==> src/rtl/pipeline_ctrl_pkg.sv <==
// pipe_ctrl_pkg: shared state encoding and constants for the pipeline sequencer
package pipe_ctrl_pkg;
  typedef enum logic {RUN = 1'b0, REDIRECT = 1'b1} state_t;
  localparam int PIPE_CTRL_MEM_TIMEOUT_DEF = 64;
  localparam logic [4:0] REG_X0 = 5'd0;
endpackage

==> src/rtl/pipeline_ctrl_if.sv <==
// pipeline_ctrl_if: hazard inputs and pipeline-register controls around the sequencer
interface pipeline_ctrl_if;
  logic id_valid;
  logic [4:0] id_rs1;
  logic [4:0] id_rs2;
  logic id_uses_rs1;
  logic id_uses_rs2;
  logic ex_valid;
  logic ex_mem_read;
  logic [4:0] ex_rd;
  logic ex_branch_taken;
  logic imem_ready;
  logic mem_req;
  logic mem_ack;
  logic stall_if;
  logic flush_if_id;
  logic bubble_id_ex;
  logic stall_id_ex;
  logic stall_ex_mem;
  logic bubble_mem_wb;
  logic mem_timeout;
  modport master (
    output id_valid, id_rs1, id_rs2, id_uses_rs1, id_uses_rs2, ex_valid, ex_mem_read, ex_rd,
           ex_branch_taken, imem_ready, mem_req, mem_ack,
    input  stall_if, flush_if_id, bubble_id_ex, stall_id_ex, stall_ex_mem, bubble_mem_wb, mem_timeout
  );
  modport slave (
    input  id_valid, id_rs1, id_rs2, id_uses_rs1, id_uses_rs2, ex_valid, ex_mem_read, ex_rd,
           ex_branch_taken, imem_ready, mem_req, mem_ack,
    output stall_if, flush_if_id, bubble_id_ex, stall_id_ex, stall_ex_mem, bubble_mem_wb, mem_timeout
  );
endinterface

==> src/rtl/pipeline_ctrl_hazard_detect.sv <==
// hazard_detect: combinational load-use comparator between the load in EX and the instruction in ID
module hazard_detect
  import pipe_ctrl_pkg::*;
(
  input  logic       ex_valid,
  input  logic       ex_mem_read,
  input  logic [4:0] ex_rd,
  input  logic       id_valid,
  input  logic [4:0] id_rs1,
  input  logic [4:0] id_rs2,
  input  logic       id_uses_rs1,
  input  logic       id_uses_rs2,
  output logic       load_use
);
  assign load_use = ex_valid && ex_mem_read && ex_rd != REG_X0 && id_valid &&
                    ((id_uses_rs1 && id_rs1 == ex_rd) || (id_uses_rs2 && id_rs2 == ex_rd));
endmodule

==> src/rtl/pipeline_ctrl.sv <==
// pipeline_ctrl: 5-stage pipeline sequencer (mem-wait freeze, branch redirect, load-use); PIPE_CTRL_PERF_EN adds perf counters
module pipeline_ctrl
  import pipe_ctrl_pkg::*;
#(
  parameter int MEM_TIMEOUT = PIPE_CTRL_MEM_TIMEOUT_DEF
) (
  input  logic        clk,
  input  logic        reset_n,
  pipeline_ctrl_if.slave bus
`ifdef PIPE_CTRL_PERF_EN
  ,
  output logic [31:0] perf_load_use,
  output logic [31:0] perf_flush,
  output logic [31:0] perf_mem_wait
`endif
);
  localparam logic [15:0] LAST = 16'(MEM_TIMEOUT - 1);
  state_t state;
  logic [15:0] wait_cnt;
  logic load_use, mem_busy, freeze, timeout, lu_bubble, flush;
  hazard_detect u_hazard (
    .ex_valid   (bus.ex_valid),
    .ex_mem_read(bus.ex_mem_read),
    .ex_rd      (bus.ex_rd),
    .id_valid   (bus.id_valid),
    .id_rs1     (bus.id_rs1),
    .id_rs2     (bus.id_rs2),
    .id_uses_rs1(bus.id_uses_rs1),
    .id_uses_rs2(bus.id_uses_rs2),
    .load_use   (load_use)
  );
  // Hazard arbitration: freeze beats branch, branch beats load-use; everything gated off in reset
  always_comb begin
    mem_busy = bus.mem_req && !bus.mem_ack;
    freeze = mem_busy && wait_cnt < LAST;
    timeout = mem_busy && wait_cnt == LAST;
    lu_bubble = !freeze && !bus.ex_branch_taken && state == RUN && load_use;
    flush = !freeze && (bus.ex_branch_taken || state == REDIRECT);
    bus.stall_if = reset_n && (freeze || lu_bubble);
    bus.flush_if_id = reset_n && flush;
    bus.bubble_id_ex = reset_n && !freeze && (bus.ex_branch_taken || lu_bubble);
    bus.stall_id_ex = reset_n && freeze;
    bus.stall_ex_mem = reset_n && freeze;
    bus.bubble_mem_wb = reset_n && (freeze || timeout);
    bus.mem_timeout = reset_n && timeout;
  end
  // Redirect FSM and data-memory wait counter; a freeze holds the state
  always_ff @(posedge clk or negedge reset_n) begin
    if (!reset_n) begin
      state <= RUN;
      wait_cnt <= '0;
    end else begin
      wait_cnt <= freeze ? wait_cnt + 16'd1 : 16'd0;
      if (!freeze)
        state <= bus.ex_branch_taken ? (bus.imem_ready ? RUN : REDIRECT) :
                 (state == REDIRECT && bus.imem_ready) ? RUN : state;
    end
  end
`ifdef PIPE_CTRL_PERF_EN
  // Saturating event counters for load-use bubbles, flush cycles and freeze cycles
  always_ff @(posedge clk or negedge reset_n) begin
    if (!reset_n) begin
      perf_load_use <= '0;
      perf_flush <= '0;
      perf_mem_wait <= '0;
    end else begin
      if (lu_bubble && !(&perf_load_use)) perf_load_use <= perf_load_use + 32'd1;
      if (flush && !(&perf_flush)) perf_flush <= perf_flush + 32'd1;
      if (freeze && !(&perf_mem_wait)) perf_mem_wait <= perf_mem_wait + 32'd1;
    end
  end
`endif
endmodule

==> src/flat_wrapper.sv <==
// flat-port wrapper written by rule: the top's interface ports become plain ports
module pipeline_ctrl_flat import pipe_ctrl_pkg::*;
#(
  parameter int MEM_TIMEOUT = PIPE_CTRL_MEM_TIMEOUT_DEF
)
  (clk, reset_n, bus_id_valid, bus_id_rs1, bus_id_rs2, bus_id_uses_rs1, bus_id_uses_rs2, bus_ex_valid, bus_ex_mem_read, bus_ex_rd, bus_ex_branch_taken, bus_imem_ready, bus_mem_req, bus_mem_ack, bus_stall_if, bus_flush_if_id, bus_bubble_id_ex, bus_stall_id_ex, bus_stall_ex_mem, bus_bubble_mem_wb, bus_mem_timeout);
  pipeline_ctrl_if bus_i ();
  input  logic clk;
  input  logic reset_n;
  input wire logic [$bits(bus_i.id_valid)-1:0] bus_id_valid;
  input wire logic [$bits(bus_i.id_rs1)-1:0] bus_id_rs1;
  input wire logic [$bits(bus_i.id_rs2)-1:0] bus_id_rs2;
  input wire logic [$bits(bus_i.id_uses_rs1)-1:0] bus_id_uses_rs1;
  input wire logic [$bits(bus_i.id_uses_rs2)-1:0] bus_id_uses_rs2;
  input wire logic [$bits(bus_i.ex_valid)-1:0] bus_ex_valid;
  input wire logic [$bits(bus_i.ex_mem_read)-1:0] bus_ex_mem_read;
  input wire logic [$bits(bus_i.ex_rd)-1:0] bus_ex_rd;
  input wire logic [$bits(bus_i.ex_branch_taken)-1:0] bus_ex_branch_taken;
  input wire logic [$bits(bus_i.imem_ready)-1:0] bus_imem_ready;
  input wire logic [$bits(bus_i.mem_req)-1:0] bus_mem_req;
  input wire logic [$bits(bus_i.mem_ack)-1:0] bus_mem_ack;
  output wire logic [$bits(bus_i.stall_if)-1:0] bus_stall_if;
  output wire logic [$bits(bus_i.flush_if_id)-1:0] bus_flush_if_id;
  output wire logic [$bits(bus_i.bubble_id_ex)-1:0] bus_bubble_id_ex;
  output wire logic [$bits(bus_i.stall_id_ex)-1:0] bus_stall_id_ex;
  output wire logic [$bits(bus_i.stall_ex_mem)-1:0] bus_stall_ex_mem;
  output wire logic [$bits(bus_i.bubble_mem_wb)-1:0] bus_bubble_mem_wb;
  output wire logic [$bits(bus_i.mem_timeout)-1:0] bus_mem_timeout;
  assign bus_i.id_valid = bus_id_valid;
  assign bus_i.id_rs1 = bus_id_rs1;
  assign bus_i.id_rs2 = bus_id_rs2;
  assign bus_i.id_uses_rs1 = bus_id_uses_rs1;
  assign bus_i.id_uses_rs2 = bus_id_uses_rs2;
  assign bus_i.ex_valid = bus_ex_valid;
  assign bus_i.ex_mem_read = bus_ex_mem_read;
  assign bus_i.ex_rd = bus_ex_rd;
  assign bus_i.ex_branch_taken = bus_ex_branch_taken;
  assign bus_i.imem_ready = bus_imem_ready;
  assign bus_i.mem_req = bus_mem_req;
  assign bus_i.mem_ack = bus_mem_ack;
  assign bus_stall_if = bus_i.stall_if;
  assign bus_flush_if_id = bus_i.flush_if_id;
  assign bus_bubble_id_ex = bus_i.bubble_id_ex;
  assign bus_stall_id_ex = bus_i.stall_id_ex;
  assign bus_stall_ex_mem = bus_i.stall_ex_mem;
  assign bus_bubble_mem_wb = bus_i.bubble_mem_wb;
  assign bus_mem_timeout = bus_i.mem_timeout;
  pipeline_ctrl #(.MEM_TIMEOUT(MEM_TIMEOUT)) u_core (.clk(clk), .reset_n(reset_n), .bus(bus_i));
endmodule
==> config.mk <==
export PLATFORM = ihp-sg13g2
export DESIGN_NAME = pipeline_ctrl_flat
export DESIGN_NICKNAME = d
export VERILOG_FILES = /design/src/rtl/pipeline_ctrl_pkg.sv /design/src/rtl/pipeline_ctrl_if.sv /design/src/rtl/pipeline_ctrl_hazard_detect.sv /design/src/rtl/pipeline_ctrl.sv /design/src/flat_wrapper.sv
export SDC_FILE = /design/constraint.sdc
export NUM_CORES = 1
export LEC_CHECK = 0
export BUFFER_PORTS_ARGS = -buffer_cell sg13g2_buf_2
export CELL_PAD_IN_SITES_DETAIL_PLACEMENT = 1
export CELL_PAD_IN_SITES_GLOBAL_PLACEMENT = 1
export CORE_AREA = 18 18 81 84
export DETAILED_ROUTE_END_ITERATION = 7
export DIE_AREA = 0 0 99 102
export PLACE_DENSITY_LB_ADDON = 0.1
export REMOVE_ABC_BUFFERS = 1
export SLEW_MARGIN = 20
export SYNTH_ARGS = -nofsm -noshare
export SYNTH_HDL_FRONTEND = slang
export SYNTH_SLANG_ARGS = --single-unit
==> constraint.sdc <==
create_clock -name clk -period 2.1 [get_ports clk]
set_input_delay 0.105 -clock clk [delete_from_list [all_inputs] [get_ports clk]]
set_output_delay 0.105 -clock clk [all_outputs]
set_load 0.02 [all_outputs]
==> ihp-sg13g2_excerpts/config.mk <==
# From ihp-sg13g2/config.mk (excerpt)
# The design's config.mk overrides what is set with ?=.
export DONT_USE_CELLS += \
sg13g2_lgcp_1 \
sg13g2_sighold \
sg13g2_slgcp_1 \
sg13g2_dfrbp_2
export MIN_ROUTING_LAYER    ?= Metal2
export MAX_ROUTING_LAYER    ?= Metal5
==> ihp-sg13g2_excerpts/tech.lef <==
# From ihp-sg13g2/lef/sg13g2_tech.lef (excerpt)
LAYER Metal1
  TYPE ROUTING ;
  DIRECTION HORIZONTAL ;
  PITCH 0.42 ;
  WIDTH 0.16 ;
END Metal1
LAYER Metal2
  TYPE ROUTING ;
  DIRECTION VERTICAL ;
  PITCH 0.48 ;
  WIDTH 0.20 ;
END Metal2
LAYER Metal3
  TYPE ROUTING ;
  DIRECTION HORIZONTAL ;
  PITCH 0.42 ;
  WIDTH 0.20 ;
END Metal3
LAYER Metal4
  TYPE ROUTING ;
  DIRECTION VERTICAL ;
  PITCH 0.48 ;
  WIDTH 0.20 ;
END Metal4
LAYER Metal5
  TYPE ROUTING ;
  DIRECTION HORIZONTAL ;
  PITCH 0.42 ;
  WIDTH 0.20 ;
END Metal5
# From ihp-sg13g2/lef/sg13g2_stdcell.lef (excerpt)
SITE CoreSite
  CLASS CORE ;
  SIZE 0.48 BY 3.78 ;
END CoreSite
==> ihp-sg13g2_excerpts/setRC.tcl <==
# From ihp-sg13g2/setRC.tcl (excerpt)
# Resistance in kohm and capacitance in pF, per um of wire. Final timing uses extracted values instead.
set_layer_rc -layer Metal2 -resistance 2.53519E-03 -capacitance 1.69121E-04
set_layer_rc -layer Metal3 -resistance 1.54329E-03 -capacitance 1.82832E-04
set_layer_rc -layer Metal4 -resistance 6.31424E-04 -capacitance 1.66454E-04
set_layer_rc -layer Metal5 -resistance 6.84051E-04 -capacitance 8.57431E-05
set_wire_rc -signal -resistance 2.07259E-03 -capacitance 1.73072E-04
set_wire_rc -clock -resistance 2.48603E-03 -capacitance 1.44812E-04
==> ihp-sg13g2_excerpts/cells.lib <==
/* An excerpt, not the whole library; the values are those that the flow read. Cells: for some kinds
   of gate, the type with the most total area after synthesis of the first run. It also covers part
   of the worst setup path after layout of the first run. Some of that path's arcs have their delay
   table, in full. Other cells, attributes and tables are omitted. */
/* ihp-sg13g2/lib/sg13g2_stdcell_typ_1p20V_25C.lib */
library (sg13g2_stdcell_typ_1p20V_25C) {
  delay_model : table_lookup;
  capacitive_load_unit (1,pf);
  leakage_power_unit : "1pW";
  time_unit : "1ns";
  voltage_unit : "1V";
  nom_temperature : 25;
  nom_voltage : 1.2;
  operating_conditions (sg13g2_stdcell_typ_1p20V_25C) {
    process : 1;
    temperature : 25;
    voltage : 1.2;
  }
  lu_table_template (TIMING_DELAY_7x7ds1) {
    variable_1 : input_net_transition;
    variable_2 : total_output_net_capacitance;
  }
  cell (sg13g2_dfrbpq_1) {
    area : 48.9888;
    cell_leakage_power : 510.516;
    pin (Q) {
      direction : "output";
      function : "IQ";
      timing () {
        related_pin : "CLK";
        timing_sense : non_unate;
        timing_type : rising_edge;
        cell_rise (TIMING_DELAY_7x7ds1) {
          index_1 ("0.0186, 0.0966, 0.174, 0.3294, 0.6408, 1.263, 2.5074");
          index_2 ("0.001, 0.0234, 0.039, 0.0648, 0.108, 0.18, 0.3");
          values ( \
            "0.156312, 0.221556, 0.264872, 0.336742, 0.456284, 0.655461, 0.98727", \
            "0.193883, 0.259702, 0.303134, 0.374646, 0.494267, 0.693571, 1.02603", \
            "0.219552, 0.28525, 0.328671, 0.400172, 0.519756, 0.718981, 1.05283", \
            "0.258003, 0.323679, 0.367198, 0.438686, 0.558207, 0.75734, 1.0894", \
            "0.313349, 0.378983, 0.422406, 0.494019, 0.613563, 0.812697, 1.14462", \
            "0.389671, 0.455303, 0.498808, 0.570266, 0.689911, 0.889149, 1.22102", \
            "0.492522, 0.55849, 0.601935, 0.673454, 0.793027, 0.992345, 1.32417" \
          );
        }
      }
    }
    pin (CLK) {
      direction : "input";
      capacitance : 0.00276968;
      rise_capacitance : 0.00296935;
      fall_capacitance : 0.00253673;
    }
    pin (D) {
      direction : "input";
      capacitance : 0.00141962;
      rise_capacitance : 0.00140953;
      fall_capacitance : 0.00142972;
    }
    pin (RESET_B) {
      direction : "input";
      capacitance : 0.00508666;
      rise_capacitance : 0.00509659;
      fall_capacitance : 0.00507838;
    }
    ff (IQ,IQN) {
      clear : "RESET_B'";
      clocked_on : "CLK";
      next_state : "D";
    }
  }
  cell (sg13g2_nand2_1) {
    area : 7.2576;
    cell_leakage_power : 81.2456;
    pin (Y) {
      direction : "output";
      function : "!(A*B)";
    }
    pin (A) {
      direction : "input";
      capacitance : 0.00288593;
      rise_capacitance : 0.00292764;
      fall_capacitance : 0.00284422;
    }
    pin (B) {
      direction : "input";
      capacitance : 0.00297812;
      rise_capacitance : 0.00309603;
      fall_capacitance : 0.0028602;
    }
  }
  cell (sg13g2_nand4_1) {
    area : 10.8864;
    pin (Y) {
      direction : "output";
      function : "!(A*B*C*D)";
      timing () {
        related_pin : "D";
        timing_sense : negative_unate;
        timing_type : combinational;
        cell_fall (TIMING_DELAY_7x7ds1) {
          index_1 ("0.0186, 0.0966, 0.174, 0.3294, 0.6408, 1.263, 2.5074");
          index_2 ("0.001, 0.0234, 0.039, 0.0648, 0.108, 0.18, 0.3");
          values ( \
            "0.0829563, 0.26089, 0.383439, 0.585524, 0.924268, 1.4886, 2.429", \
            "0.108794, 0.289985, 0.412895, 0.615797, 0.954387, 1.51909, 2.45905", \
            "0.1265, 0.313436, 0.436884, 0.639755, 0.978807, 1.54337, 2.48389", \
            "0.15249, 0.354015, 0.480567, 0.684932, 1.02435, 1.58912, 2.53059", \
            "0.187634, 0.422377, 0.557601, 0.77073, 1.11463, 1.68012, 2.62139", \
            "0.228723, 0.531543, 0.685669, 0.918641, 1.28188, 1.86062, 2.80524", \
            "0.284925, 0.693449, 0.885356, 1.15815, 1.56272, 2.18255, 3.1595" \
          );
        }
      }
    }
    pin (A) {
      direction : "input";
      capacitance : 0.00287103;
      rise_capacitance : 0.00290247;
      fall_capacitance : 0.00283958;
    }
    pin (B) {
      direction : "input";
      capacitance : 0.00301034;
      rise_capacitance : 0.00310698;
      fall_capacitance : 0.00291369;
    }
    pin (C) {
      direction : "input";
      capacitance : 0.00302907;
      rise_capacitance : 0.00313842;
      fall_capacitance : 0.00291972;
    }
    pin (D) {
      direction : "input";
      capacitance : 0.00299934;
      rise_capacitance : 0.00312127;
      fall_capacitance : 0.00287742;
    }
  }
  cell (sg13g2_nor2_1) {
    area : 7.2576;
    cell_leakage_power : 82.9235;
    pin (Y) {
      direction : "output";
      function : "!(A+B)";
    }
    pin (A) {
      direction : "input";
      capacitance : 0.00304068;
      rise_capacitance : 0.00301218;
      fall_capacitance : 0.00306918;
    }
    pin (B) {
      direction : "input";
      capacitance : 0.00291906;
      rise_capacitance : 0.00299277;
      fall_capacitance : 0.00284534;
    }
  }
  cell (sg13g2_o21ai_1) {
    area : 9.072;
    cell_leakage_power : 126.64;
    pin (Y) {
      direction : "output";
      function : "!((A1+A2)*B1)";
      timing () {
        related_pin : "A1";
        timing_sense : negative_unate;
        timing_type : combinational;
        cell_rise (TIMING_DELAY_7x7ds1) {
          index_1 ("0.0186, 0.0966, 0.174, 0.3294, 0.6408, 1.263, 2.5074");
          index_2 ("0.001, 0.0234, 0.039, 0.0648, 0.108, 0.18, 0.3");
          values ( \
            "0.0668415, 0.223627, 0.330984, 0.508018, 0.804765, 1.29807, 2.12143", \
            "0.0953483, 0.256032, 0.363672, 0.540956, 0.837477, 1.33134, 2.15476", \
            "0.113884, 0.283765, 0.391799, 0.569293, 0.86581, 1.36012, 2.18272", \
            "0.14018, 0.334521, 0.447091, 0.626565, 0.923634, 1.41808, 2.24234", \
            "0.177062, 0.419033, 0.545726, 0.737104, 1.04045, 1.5361, 2.35958", \
            "0.230108, 0.545586, 0.69841, 0.92049, 1.25197, 1.76604, 2.59242", \
            "0.311662, 0.729801, 0.929623, 1.20332, 1.59581, 2.17108, 3.04503" \
          );
        }
      }
    }
    pin (A1) {
      direction : "input";
      capacitance : 0.00337155;
      rise_capacitance : 0.00346418;
      fall_capacitance : 0.00327892;
    }
    pin (A2) {
      direction : "input";
      capacitance : 0.0033406;
      rise_capacitance : 0.00352754;
      fall_capacitance : 0.00315366;
    }
    pin (B1) {
      direction : "input";
      capacitance : 0.00320963;
      rise_capacitance : 0.00329962;
      fall_capacitance : 0.00311964;
    }
  }
  cell (sg13g2_xor2_1) {
    area : 14.5152;
    cell_leakage_power : 184.817;
    pin (X) {
      direction : "output";
      function : "(A^B)";
    }
    pin (A) {
      direction : "input";
      capacitance : 0.00574527;
      rise_capacitance : 0.00581365;
      fall_capacitance : 0.00567688;
    }
    pin (B) {
      direction : "input";
      capacitance : 0.00513561;
      rise_capacitance : 0.00521677;
      fall_capacitance : 0.00505445;
    }
  }
}
# Use of the excerpt's cells after synthesis of the first run
# synth_cell_usage
cell	n	total_area_um2
dfrbpq_1	7	342.9
xor2_1	11	159.7
nor2_1	9	65.3
nand2_1	4	29.0
o21ai_1	3	27.2
nand4_1	2	21.8
types not in the excerpt (12)	26	261.2
all cells	62	907.2

# Slew, load and delay along the final worst setup path of the first run
# With extracted wires. A load is pins plus wire; the timer also models wire resistance, so a delay can differ from the table's value at that load.
# layout_launch
path_kind	flip-flop to output port
launch_clock_arrival_ns	0.1492
# layout_path_arcs
cell	arc	edges	input_wire_delay_ns	in_slew_ns	output_load_pF	cell_delay_ns
dfrbpq_1	CLK->Q	rise->rise	0.0000	0.0445	0.0211	0.2275
nand4_1	D->Y	rise->fall	0.0001	0.0930	0.0181	0.2457
o21ai_1	A1->Y	fall->rise	0.0003	0.2258	0.0263	0.3205
nand4_1	B->Y	rise->fall	0.0005	0.2921	0.0038	0.1632
o21ai_1	A2->Y	fall->rise	0.0000	0.1143	0.0038	0.1132
buf_2	A->X	rise->rise	0.0000	0.0858	0.0226	0.1216
# layout_capture
arrival_time_ns	1.3422
required_ns	1.9950
path_slack_ns	0.6528

==> results of run 1 <==
## cell families (layout without fill, tap and decap cells)
| logic type | count (synthesis) | after routing |
|---|---|---|
| buffers and inverters | 4 | 40 |
| and+or+nand+nor | 30 | 30 |
| DFF | 7 | 7 |
| xor gates and xnor gates | 15 | 15 |
| AOI/OAI and AO/OA | 6 | 6 |
## routing by layer
| layer | track usage, % | vias to the layer above | routed length [um] |
|---|---|---|---|
| Metal4 | 0 | 0 | 23 |
| Metal3 | 6.09 | 2 | 1160 |
| Metal5 | 0 | - | 0 |
| Metal2 | 6.82 | 224 | 1080 |
| Metal1 | - | 282 | - |
## worst register-to-register path, stage delays in order, from the launching register on
cell      delay, ns
dfrbpq_1       0.23
nand4_1        0.25
o21ai_1        0.32
a21oi_1        0.13
a21oi_1        0.07
## placed cells by master (no fill, tap or decap), types with 4 or more instances in the layout
cell      instances
buf_2            35
xor2_1           11
nor2_1            9
dfrbpq_1          7
inv_1             4
xnor2_1           4
nand2_1           4
## sequential cells by signal, indices dropped and copies added (netlist names)
signal / cells
u_core.state: 1
u_core.wait_cnt: 6
## layout make-up
| cell class | instances | area (sq um) | share of cell area, % |
|---|---|---|---|
| timing repair buffer | 33 | 298 | 24.2 |
| multi-input combinational | 51 | 541 | 44.0 |
| sequential | 7 | 343 | 27.9 |
| inverter | 3 | 16.3 | 1.33 |
| clock inverter | 1 | 5.44 | 0.442 |
| clock buffer | 3 | 27.2 | 2.21 |
## path summary, 6_finish.rpt
kind                                                   start                      endpoint  slack [ns]  cells past startpoint
worst max-delay path            u_core.wait_cnt[0]$_DFF_PN0_              bus_bubble_id_ex        0.65                      5
worst min-delay path                          bus_imem_ready      u_core.state$_DFFE_PN0P_        0.08                      2
worst max register to register  u_core.wait_cnt[0]$_DFF_PN0_      u_core.state$_DFFE_PN0P_        0.98                      4
worst min register to register      u_core.state$_DFFE_PN0P_      u_core.state$_DFFE_PN0P_        0.30                      2
max in group asynchronous                            reset_n  u_core.wait_cnt[0]$_DFF_PN0_        1.70                      2
min in group asynchronous                            reset_n      u_core.state$_DFFE_PN0P_        0.15                      1
## per-stage QoR
| step | total power [mW] | instances | utilization [%] | hold WS, ns | area (sq um) |
|---|---|---|---|---|---|
| 2_1_floorplan | 0.209 | 61 | - | 0.177 | 900 |
| 3_3_place_gp | 0.238 | 94 | 29.9 | 0.241 | 1200 |
| 3_5_place_dp | 0.238 | 94 | 29.9 | 0.240 | 1200 |
| 4_1_cts | 0.298 | 98 | 30.7 | 0.0768 | 1230 |
| 5_1_grt | 0.308 | 98 | 30.7 | 0.0674 | 1230 |
| 6_report | 0.297 | 98 | 30.7 | 0.0796 | 1230 |
## power groups by stage
stage	Clock, mW	Combinational [mW]	Sequential (mW)
floorplan	0	0.0219	0.188
global placement	0	0.0502	0.188
detailed placement	0	0.0504	0.188
CTS	0.0618	0.0507	0.185
global route	0.0678	0.0550	0.186
finish	0.0617	0.0498	0.185
==> results by group, run 1 <==
Power
  • PD cells: 241 nW/um^2
  • Share of total power in sequential cells: approximately 62%
  • Sw power: 57.0 uW
  • VDD IR max: 1.26 mV
  • Sw Share: approximately a fifth
  • Clock power frac: around a fifth
  • Leakage power: between 150 and 200 nW
  • Pint: 240 uW
  • Part of the power in combinational logic: between 10% and 20%

Timing
  • Slew at the pin closest to its max-slew limit: roughly 0.29 ns
  • Max-slew violations: 0
  • Period utilization: 68.9%
  • Final Skew: 0.00338 ns
  • F_max: 0.691 GHz
  • TNS Setup: 0 ns
  • Hold Vio Cnt, Final: 0
  • Slew margin rel.: 88.4%
  • RSZ-0062 raised after global routing: no
  • Max-fanout violation count: 0
  • Fin crit period: around 1.4 ns
  • Setup WS post-layout: 0.653 ns
  • Final setup fails: 0

Global routing
  • GRT Util Overall: 3.22%
  • GRT overflow: 0
  • Initial antenna violation count: 0
  • Vias in the first global route: 590
  • First-pass GRT wire length: 3540 um
  • Largest net degree at the start of global routing: 8

Setup path
  • Slowest CP cell: o21ai_1
  • WP buf/inv: 1
  • Setup CP Type: reg -> out
  • CP endpoint kind: output port
  • CP required: 2.00 ns
  • Crit path arrival time: 1.34 ns
  • CP startpoint kind: flop
  • Worst-path cell chain: nand4_1 > o21ai_1 > nand4_1 > o21ai_1 > buf_2
  • Crit-path max FO: 6
  • Largest stage delay, worst path: 0.32 ns
  • CP delay by family, top: compound AO/OA/AOI/OAI gates

Yosys
  • Most frequent cells after synthesis: xor2_1, nor2_1, dfrbpq_1, nand2_1, xnor2_1
  • Synth cell types: 18
  • Yosys top cell area share: 37.8%
  • Multiplexer share of the synthesized area: 0%
  • Sequential fraction of the synthesis area: around 38%
  • XOR/XNOR Fraction of Synth Area: 24.0%
  • Largest family of logic cells by synthesized area: simple AND/OR/NAND/NOR gates
  • Compound-cell area share of the yosys netlist: 6.20%
  • Cell count after synthesis: 62
  • Seq cells post-synth: 7
  • Synth warn: 1
  • Top FF cell, synth: dfrbpq_1
  • Average cell area after synthesis: 14.6 sq um
  • Simple-gate share of the synthesized area: slightly below 30%
  • Largest area contributor in the netlist: dfrbpq_1
  • Mapped cell area: roughly 910 sq um
  • Synth top area cells: dfrbpq_1, xor2_1, nor2_1
  • Count leader, synth: xor2_1

Route
  • Vias: 508
  • Drt via density: 5.18
  • WL/cell: ~23 um
  • Routed wire length: 2260 um
  • Routed Antenna Nets: 0
  • Remaining DRCs: 0
  • Iter 0 DRT Violations: 19
  • First-pass DRT Iterations: 4

Clock network
  • CTS max path bufs: 2
  • Post-CTS resize count: 0
  • Clock latency on the worst-skew pair: roughly 0.15 ns
  • Clock sink total: 7
  • # hold bufs at CTS: 0
  • CTS tree: done
  • CTS root buffer: buf_2
  • H-tree Lvls: 1
  • Clock transition at path regs: 0.04 ns
  • Post-CTS Setup Bufs: 0
  • TritonCTS Buffers: 3

Run status
  • Status: finished, final reports clean

Floorplanning
  • Starting density of the core: 22.6%
  • Cell Rows: 17
  • Die height: 102 um
  • Chip Width: 99 um
  • # IOs: 33
  • Core ar.: 4010 sq um
  • Tapcell Cnt: 0
  • Die footprint: slightly above 10000 sq um

Layout
  • Area Growth Syn to Fin: 35.6%
  • Layout cell share with drive strength beyond 1: 37.8%
  • Fin nets: 125
  • Layout fillers: 315
  • Ant diodes: 0

Placed design
  • PortBufs: 32
  • Dpl hpwl: 1960 um
  • Gpl congestion: slightly below 0.5
  • Dpl ws: between 0.8 and 0.9 ns

Hold path
  • Hold Crit Class: in -> reg

Job
  • Max Cap Viol: 0
Power figures use the tool's default switching activity.
==> inputs of run 2 (changes only) <==
ABC_AREA = 1   (was unset)
clock period = 1.25 ns   (was 2.1 ns; I/O delays follow)
==> run 2 against run 1 <==
Clock-buffer cell count unchanged. Setup slack got worse by 0.52 ns. Utilization increased by 1.8 points. Critical path depth increased by 4. Non-clock buffer count increased by 1. Critical endpoint unchanged.
==> results by group, run 2 <==
Power
  • Total power: 505 uW (was 297 uW)
  • Pint: 403 uW (was 240 uW)
  • Share of total power in sequential cells: 61.4% (was 62.4%)
  • Sw Share: 20.1% (was 19.2%)
  • Leakage power: 161 nW (was 169 nW)
  • Part of the power in combinational logic: 17.8% (was 16.8%)
  • Sw power: 101 uW (was 57.0 uW)
  • VDD IR max: 2.43 mV (was 1.26 mV)
  • PD cells: 388 nW/um^2 (was 241 nW/um^2)
  • Clock power frac: 20.8% (about the same)

Yosys
  • Cell count after synthesis: 79 (was 62)
  • Most frequent cells after synthesis: nor2_1, nand2_1, inv_1, dfrbpq_1 (was xor2_1, nor2_1, dfrbpq_1, nand2_1, xnor2_1)
  • Seq cells post-synth: 7 (unchanged)
  • Synth warn: 1 (unchanged)
  • Largest area contributor in the netlist: dfrbpq_1 (unchanged)
  • Count leader, synth: nor2_1 (was xor2_1)
  • Yosys top cell area share: 35.3% (was 37.8%)
  • Top FF cell, synth: dfrbpq_1 (unchanged)
  • Mapped cell area: 971 sq um (was 907 sq um)
  • Average cell area after synthesis: 12.3 sq um (was 14.6 sq um)
  • Synth top area cells: dfrbpq_1, nor2_1, nand2_1 (was dfrbpq_1, xor2_1, nor2_1)
  • Synth cell types: 19 (was 18)
  • Sequential fraction of the synthesis area: 35.3% (was 37.8%)

Clock network
  • TritonCTS Buffers: 3 (unchanged)
  • H-tree Lvls: 1 (unchanged)
  • CTS tree: done (unchanged)
  • Clock sink total: 7 (unchanged)
  • Clock latency on the worst-skew pair: 0.15 ns (about the same)
  • CTS root buffer: buf_2 (unchanged)
  • CTS max path bufs: 2 (unchanged)
  • Clock transition at path regs: 0.05 ns (was 0.04 ns)
  • # hold bufs at CTS: 0 (unchanged)

Setup path
  • Reg2Reg Depth: 8 (was 4)
  • Setup CP Type: reg -> out (unchanged)
  • Crit path arrival time: 1.05 ns (was 1.34 ns)
  • CP startpoint kind: flop (unchanged)
  • CP required: 1.19 ns (was 2.00 ns)
  • CP endpoint kind: output port (unchanged)
  • Crit-path max FO: 5 (was 6)

Hold path
  • Hold Crit Class: in -> async (was in -> reg)

Timing
  • Fin Hold WS: 0.109 ns (was 0.0796 ns)
  • Hold Vio Cnt, Final: 0 (unchanged)
  • Fin crit period: 1.11 ns
  • Setup WS post-layout: 0.136 ns (was 0.653 ns)
  • Max-fanout violation count: 0 (unchanged)
  • TNS Setup: 0 ns (unchanged)
  • Final Skew: 0.00460 ns (was 0.00338 ns)
  • Period utilization: 89.1%
  • Max-slew violations: 0 (unchanged)
  • Final setup fails: 0 (unchanged)
  • RSZ-0062 raised after global routing: no (unchanged)
  • F_max: between 0.8 and 0.9 GHz
  • Slew margin rel.: 94.0% (was 88.4%)
  • Slew at the pin closest to its max-slew limit: 0.149 ns (was 0.292 ns)

Run status
  • Status: finished, final reports clean (unchanged)

Global routing
  • First-pass GRT wire length: 4050 um (was 3540 um)
  • Largest net degree at the start of global routing: 9 (was 8)
  • Vias in the first global route: 665 (was 590)
  • Initial antenna violation count: 0 (unchanged)
  • GRT overflow: 0 (unchanged)
  • GRT Util Overall: 3.71% (was 3.22%)

Layout
  • Layout fillers: 324 (was 315)
  • Post-route cell area: 1300 sq um (was 1230 sq um)
  • Layout cell share with drive strength beyond 1: 38.8% (was 37.8%)
  • Area Growth Syn to Fin: 34.0% (was 35.6%)
  • Commonest non-fill, non-tap cell in the layout: buf_2 (unchanged)
  • Largest registers: u_core.wait_cnt (6), u_core.state (1) (unchanged)
  • Ant diodes: 0 (unchanged)
  • Multi-input logic area: 561 sq um (was 541 sq um)
  • Reg area: 343 sq um (unchanged)
  • Largest reg by FF count: u_core.wait_cnt (unchanged)
  • Fin nets: 143 (was 125)
  • Max reg flops: 6 (unchanged)
  • Most frequent cells in the layout: buf_2, nor2_1, inv_1, nand2_1, dfrbpq_1 (was buf_2, xor2_1, nor2_1)

Job
  • Max Cap Viol: 0 (unchanged)

Route
  • Routed Antenna Nets: 0 (unchanged)
  • Remaining DRCs: 0 (unchanged)
  • First-pass DRT Iterations: 3 (was 4)
  • Vias: 538 (was 508)
  • Iter 0 DRT Violations: 4 (was 19)
  • Drt via density: 4.64 (was 5.18)
  • Routed wire length: 2460 um (was 2260 um)
  • WL/cell: 21.2 um (was 23.1 um)

Placed design
  • PortBufs: 32 (unchanged)
  • Placement Cell Area: 1260 sq um (was 1200 sq um)
  • Gpl congestion: 0.517 (was 0.495)
  • Dpl ws: 0.251 ns (was 0.805 ns)
  • Dpl hpwl: 2200 um (was 1960 um)

Floorplanning
  • Starting density of the core: 24.2% (was 22.6%)
  • Tapcell Cnt: 0 (unchanged)
  • Chip Width: 99 um (unchanged)
  • # IOs: 33 (unchanged)
  • Core ar.: 4010 sq um (unchanged)
  • Die height: 102 um (unchanged)
  • Die footprint: 10100 sq um (unchanged)
  • Cell Rows: 17 (unchanged)
==> run 2: cell count changes after synthesis, moves of 3 or more <==
cell     delta
inv_1       +8
nor3_1      +5
nor4_1      -3
nand2_2     +5
xor2_1     -10
nor2_1      +5
nand2_1     +8
==> run 2: cell families after synthesis <==
family                    count (synthesis)  synth area share (%)
xor gates and xnor gates                  6                  8.97
and+or+nand+nor                          49                  43.6
DFF                                       7                  35.3
buffers and inverters                    12                  6.92
AOI/OAI and AO/OA                         5                  5.23
==> run 2: through the flow <==
step	std cells	util, %
floorplan	78	-
global placement	111	31.4
detailed placement	111	31.4
CTS	115	32.3
global route	116	32.4
finish	116	32.4
==> run 2: worst max-delay path: stages (launching register included) <==
cell and delay, ns:
dfrbpq_1 0.21, nand2_2 0.07, nor2b_2 0.08, nand2_2 0.07, nor2b_2 0.08, nand2_2 0.08, nand2_2 0.07, nand2_2 0.07
a21oi_2 0.06, buf_2 0.10
==> run 2: routing by layer <==
layer	vias up	global-route usage, %	part of all wire (%)	wire length, um
Metal5	-	0	0	0
Metal1	322	-	-	-
Metal3	0	6.09	42	1030
Metal4	0	0	0	0
Metal2	216	9.03	58	1420
==> run 2: area by class of cell <==
| cell class | instances | share of cell area [%] |
|---|---|---|
| multi-input cells | 60 | 43.1 |
| repair buffers | 34 | 23.4 |
| inverters | 11 | 4.60 |
| flip-flops and latches | 7 | 26.4 |
| clock inverters | 1 | 0.418 |
| clock buffers | 3 | 2.09 |
==> run 2: final timing paths <==
kind,startpoint,to,slack [ns]
worst min register to register,u_core.wait_cnt[0]$_DFF_PN0_,u_core.wait_cnt[0]$_DFF_PN0_,0.29
min in group clk,bus_imem_ready,u_core.state$_DFFE_PN0P_,0.11
worst min-delay path,reset_n,u_core.wait_cnt[0]$_DFF_PN0_,0.11
worst max-delay path,u_core.wait_cnt[0]$_DFF_PN0_,bus_bubble_id_ex,0.14
max in group asynchronous,reset_n,u_core.wait_cnt[4]$_DFF_PN0_,0.93
worst max register to register,u_core.wait_cnt[0]$_DFF_PN0_,u_core.wait_cnt[1]$_DFF_PN0_,0.30
==> run 2: power groups by stage <==
stage / clock [mW] / sequential, mW / combinational (mW)
2_1_floorplan: 0 / 0.314 / 0.0428
3_3_place_gp: 0 / 0.314 / 0.0903
3_5_place_dp: 0 / 0.314 / 0.0914
4_1_cts: 0.111 / 0.310 / 0.0917
5_1_grt: 0.117 / 0.310 / 0.101
6_report: 0.105 / 0.310 / 0.0899
==> run 2: timing repair <==
action | CTS | global route
endpoints found under the hold margin | 0 | 0
endpoints found under the setup margin | 0 | 2
setup buffers | 0 | 1
gates resized for setup | 0 | 0
==> inputs of run 3 (changes only) <==
ABC_AREA = unset   (was 1)
CELL_PAD_IN_SITES_GLOBAL_PLACEMENT = 2   (was 1)
CORE_AREA = unset   (was 18 18 81 84)
CORE_UTILIZATION = 21   (was unset)
DIE_AREA = unset   (was 0 0 99 102)
==> run 3 against run 2 <==
Design area decreased by 0.84%. First-iteration DRC count increased to 3.0 times the previous value. Utilization shrank 1.7 points. Clock-buffer cell count did not move. Worst hold slack lost 0.066 ns. Clock power is essentially flat. Clock skew down 0.0020 ns. Die area increased by 0.47%. Power fell by 0.11%. Largest cell class unchanged. Sequential share of layout area is 0.78 points higher. Combinational power is 3.7% lower. Non-clock buffer count is 6 higher.
==> results by group, run 3 (synthesis gave the netlist of run 1 again) <==
Setup path
  • Setup CP Type: reg -> out (unchanged)
  • Reg-to-reg slack, setup: 0.31 ns (was 0.30 ns)
  • Largest stage delay, worst path: 0.21 ns (about the same)
  • CP delay by family, top: simple AND/OR/NAND/NOR gates (unchanged)
  • Most used cell along the critical path: buf_1 (was nand2_2)
  • Worst-path cell chain: nand4_1 > buf_1 > buf_1 > or2_2 > nand2b_1 > o21ai_1 > buf_2 (was nand2_2 > nor2b_2 > nand2_2 > nor2b_2 > nand2_2 > nand2_2 > nand2_2 > a21oi_2 > buf_2)
  • CP required: 1.19 ns (about the same)
  • WP buf/inv: 3 (was 1)
  • Crit path arrival time: 1.04 ns (was 1.05 ns)
  • Slowest CP cell: dfrbpq_2 (was dfrbpq_1)
  • Crit-path max FO: 4 (was 5)
  • CP startpoint kind: flop (unchanged)
  • CP endpoint kind: output port (unchanged)

Timing
  • Period utilization: 88.4% (was 89.1%)
  • Final Skew: 0.00260 ns (was 0.00460 ns)
  • Max-fanout violation count: 0 (unchanged)
  • TNS Setup: 0 ns (unchanged)
  • Slew margin rel.: 94.1% (was 94.0%)
  • Max-slew violations: 0 (unchanged)
  • F_max: 0.905 GHz (was 0.898 GHz)
  • Fin crit period: 1.11 ns (about the same)
  • Slew at the pin closest to its max-slew limit: 0.148 ns (was 0.149 ns)
  • Final setup fails: 0 (unchanged)
  • RSZ-0062 raised after global routing: no (unchanged)
  • Hold Vio Cnt, Final: 0 (unchanged)

Layout
  • Layout cell share with drive strength beyond 1: 40.0% (was 38.8%)
  • Layout fillers: 329 (was 324)
  • Largest registers: u_core.wait_cnt (6), u_core.state (1) (unchanged)
  • Post-layout util: 30.8% (was 32.4%)
  • Commonest non-fill, non-tap cell in the layout: buf_2 (unchanged)
  • Non-filler cells, final: 105 (was 116)
  • Multi-input logic area: 541 sq um (was 561 sq um)
  • Largest reg by FF count: u_core.wait_cnt (unchanged)
  • Fin nets: 132 (was 143)
  • Most frequent cells in the layout: buf_2, xor2_1, nor2_1 (was buf_2, nor2_1, inv_1, nand2_1, dfrbpq_1)
  • Ant diodes: 0 (unchanged)
  • Reg area: 350 sq um (was 343 sq um)
  • Max reg flops: 6 (unchanged)
  • Area Growth Syn to Fin: 42.2% (was 34.0%)

Global routing
  • First-pass GRT wire length: 3610 um (was 4050 um)
  • Vias in the first global route: 642 (was 665)
  • GRT Util Overall: 3.44% (was 3.71%)
  • Largest net degree at the start of global routing: 8 (was 9)
  • GRT overflow: 0 (unchanged)
  • Initial antenna violation count: 0 (unchanged)

Placed design
  • Dpl cells: 97 (was 111)
  • Gpl congestion: 0.520 (was 0.517)
  • Dpl hpwl: 2020 um (was 2200 um)
  • PortBufs: 32 (unchanged)

Power
  • Share of total power in sequential cells: 62.0% (was 61.4%)
  • Sw power: 97.4 uW (was 101 uW)
  • Leakage power: 175 nW (was 161 nW)
  • Sw Share: 19.3% (was 20.1%)
  • PD cells: 391 nW/um^2 (was 388 nW/um^2)
  • Part of the power in combinational logic: 17.2% (was 17.8%)
  • VDD IR max: 1.28 mV (was 2.43 mV)
  • Clock power frac: 20.8% (about the same)
  • Pint: 407 uW (was 403 uW)

Clock network
  • CTS root buffer: buf_2 (unchanged)
  • Clock transition at path regs: 0.05 ns (about the same)
  • CTS tree: done (unchanged)
  • H-tree Lvls: 1 (unchanged)
  • TritonCTS Buffers: 3 (unchanged)
  • Clock latency on the worst-skew pair: 0.15 ns (about the same)
  • CTS max path bufs: 2 (unchanged)
  • Clock sink total: 7 (unchanged)

Job
  • Max Cap Viol: 0 (unchanged)

Floorplanning
  • Chip Width: 101 um (was 99 um)
  • Core ar.: 4190 sq um (was 4010 sq um)
  • Die footprint: 10100 sq um (about the same)
  • Tapcell Cnt: 0 (unchanged)
  • Die height: 101 um (was 102 um)
  • # IOs: 33 (unchanged)
  • Starting density of the core: 21.6% (was 24.2%)
  • Cell Rows: 17 (unchanged)

Route
  • Drt via density: 4.99 (was 4.64)
  • Vias: 524 (was 538)
  • Iter 0 DRT Violations: 12 (was 4)
  • Remaining DRCs: 0 (unchanged)
  • First-pass DRT Iterations: 2 (was 3)
  • WL/cell: 22.3 um (was 21.2 um)
  • Routed wire length: 2340 um (was 2460 um)
  • Routed Antenna Nets: 0 (unchanged)

Hold path
  • Hold Crit Class: in -> reg (was in -> async)

Run status
  • Status: finished, final reports clean (unchanged)
## run 3: changes by cell type in the layout (fill, tap and decap cells not counted), moves of 4 or more
| cell | change |
|---|---|
| buf_1 | +5 |
| nor2_1 | -5 |
| nor3_1 | -5 |
| nand2_2 | -5 |
| nand2_1 | -8 |
| dfrbpq_2 | +4 |
| xor2_1 | +10 |
| dfrbpq_1 | -4 |
| inv_1 | -8 |
## run 3: per-layer routing
layer   vias to the layer above  global-route usage (%)  wire length (um)
Metal3                        0                    6.23              1080
Metal2                      226                    7.67              1260
Metal5                        -                       0                 0
Metal4                        0                       0                 0
Metal1                      298                       -                 -
## run 3: area by class of cell
cell class / instances / area share, %
Clock buffer: 3 / 2.11
Clock inverter: 1 / 0.422
Inverter: 3 / 1.27
Multi-Input combinational cell: 51 / 41.9
Sequential cell: 7 / 27.1
Timing Repair Buffer: 40 / 27.1
## run 3: path summary, 6_finish.rpt
check,cells past startpoint,start,end
min in group asynchronous,1,reset_n,u_core.state$_DFFE_PN0P_
hold reg to reg,1,u_core.wait_cnt[0]$_DFF_PN0_,u_core.wait_cnt[0]$_DFF_PN0_
setup / recovery,7,u_core.wait_cnt[1]$_DFF_PN0_,bus_stall_if
setup reg to reg,6,u_core.wait_cnt[1]$_DFF_PN0_,u_core.state$_DFFE_PN0P_
hold / removal,2,bus_imem_ready,u_core.state$_DFFE_PN0P_
max in group asynchronous,2,reset_n,u_core.wait_cnt[2]$_DFF_PN0_
## run 3: power by group through the flow
stage               Combinational (mW)  Sequential [mW]  Clock, mW
global route                    0.0972            0.313      0.123
CTS                             0.0866            0.311      0.109
floorplan                       0.0367            0.315          0
global placement                0.0870            0.316          0
detailed placement              0.0863            0.316          0
finish                          0.0866            0.313      0.105
## run 3: what timing repair did
item	4_1_cts	5_1_grt
resized for setup	0	5
setup endpoints to repair	0	2
hold buffers	0	0
setup buffers	0	4
## run 3: worst register-to-register path, stage delays in order (launching register included)
cell and delay [ns]:
dfrbpq_2 0.21, nand4_1 0.14, o21ai_1 0.15, buf_2 0.13, buf_1 0.07, a21oi_1 0.06, a21oi_1 0.06
## run 3: through the flow
stage | total power, mW | hold slack (ns) | area (sq um) | setup WS [ns]
final | 0.504 | 0.0433 | 1290 | 0.144
after global routing | 0.533 | 0.0256 | 1290 | 0.0127
after CTS | 0.507 | 0.0382 | 1250 | 0.0486
after detailed placement | 0.402 | 0.205 | 1220 | 0.234
after global placement | 0.403 | 0.204 | 1220 | 0.262
after floorplan | 0.352 | 0.134 | 900 | 0.173
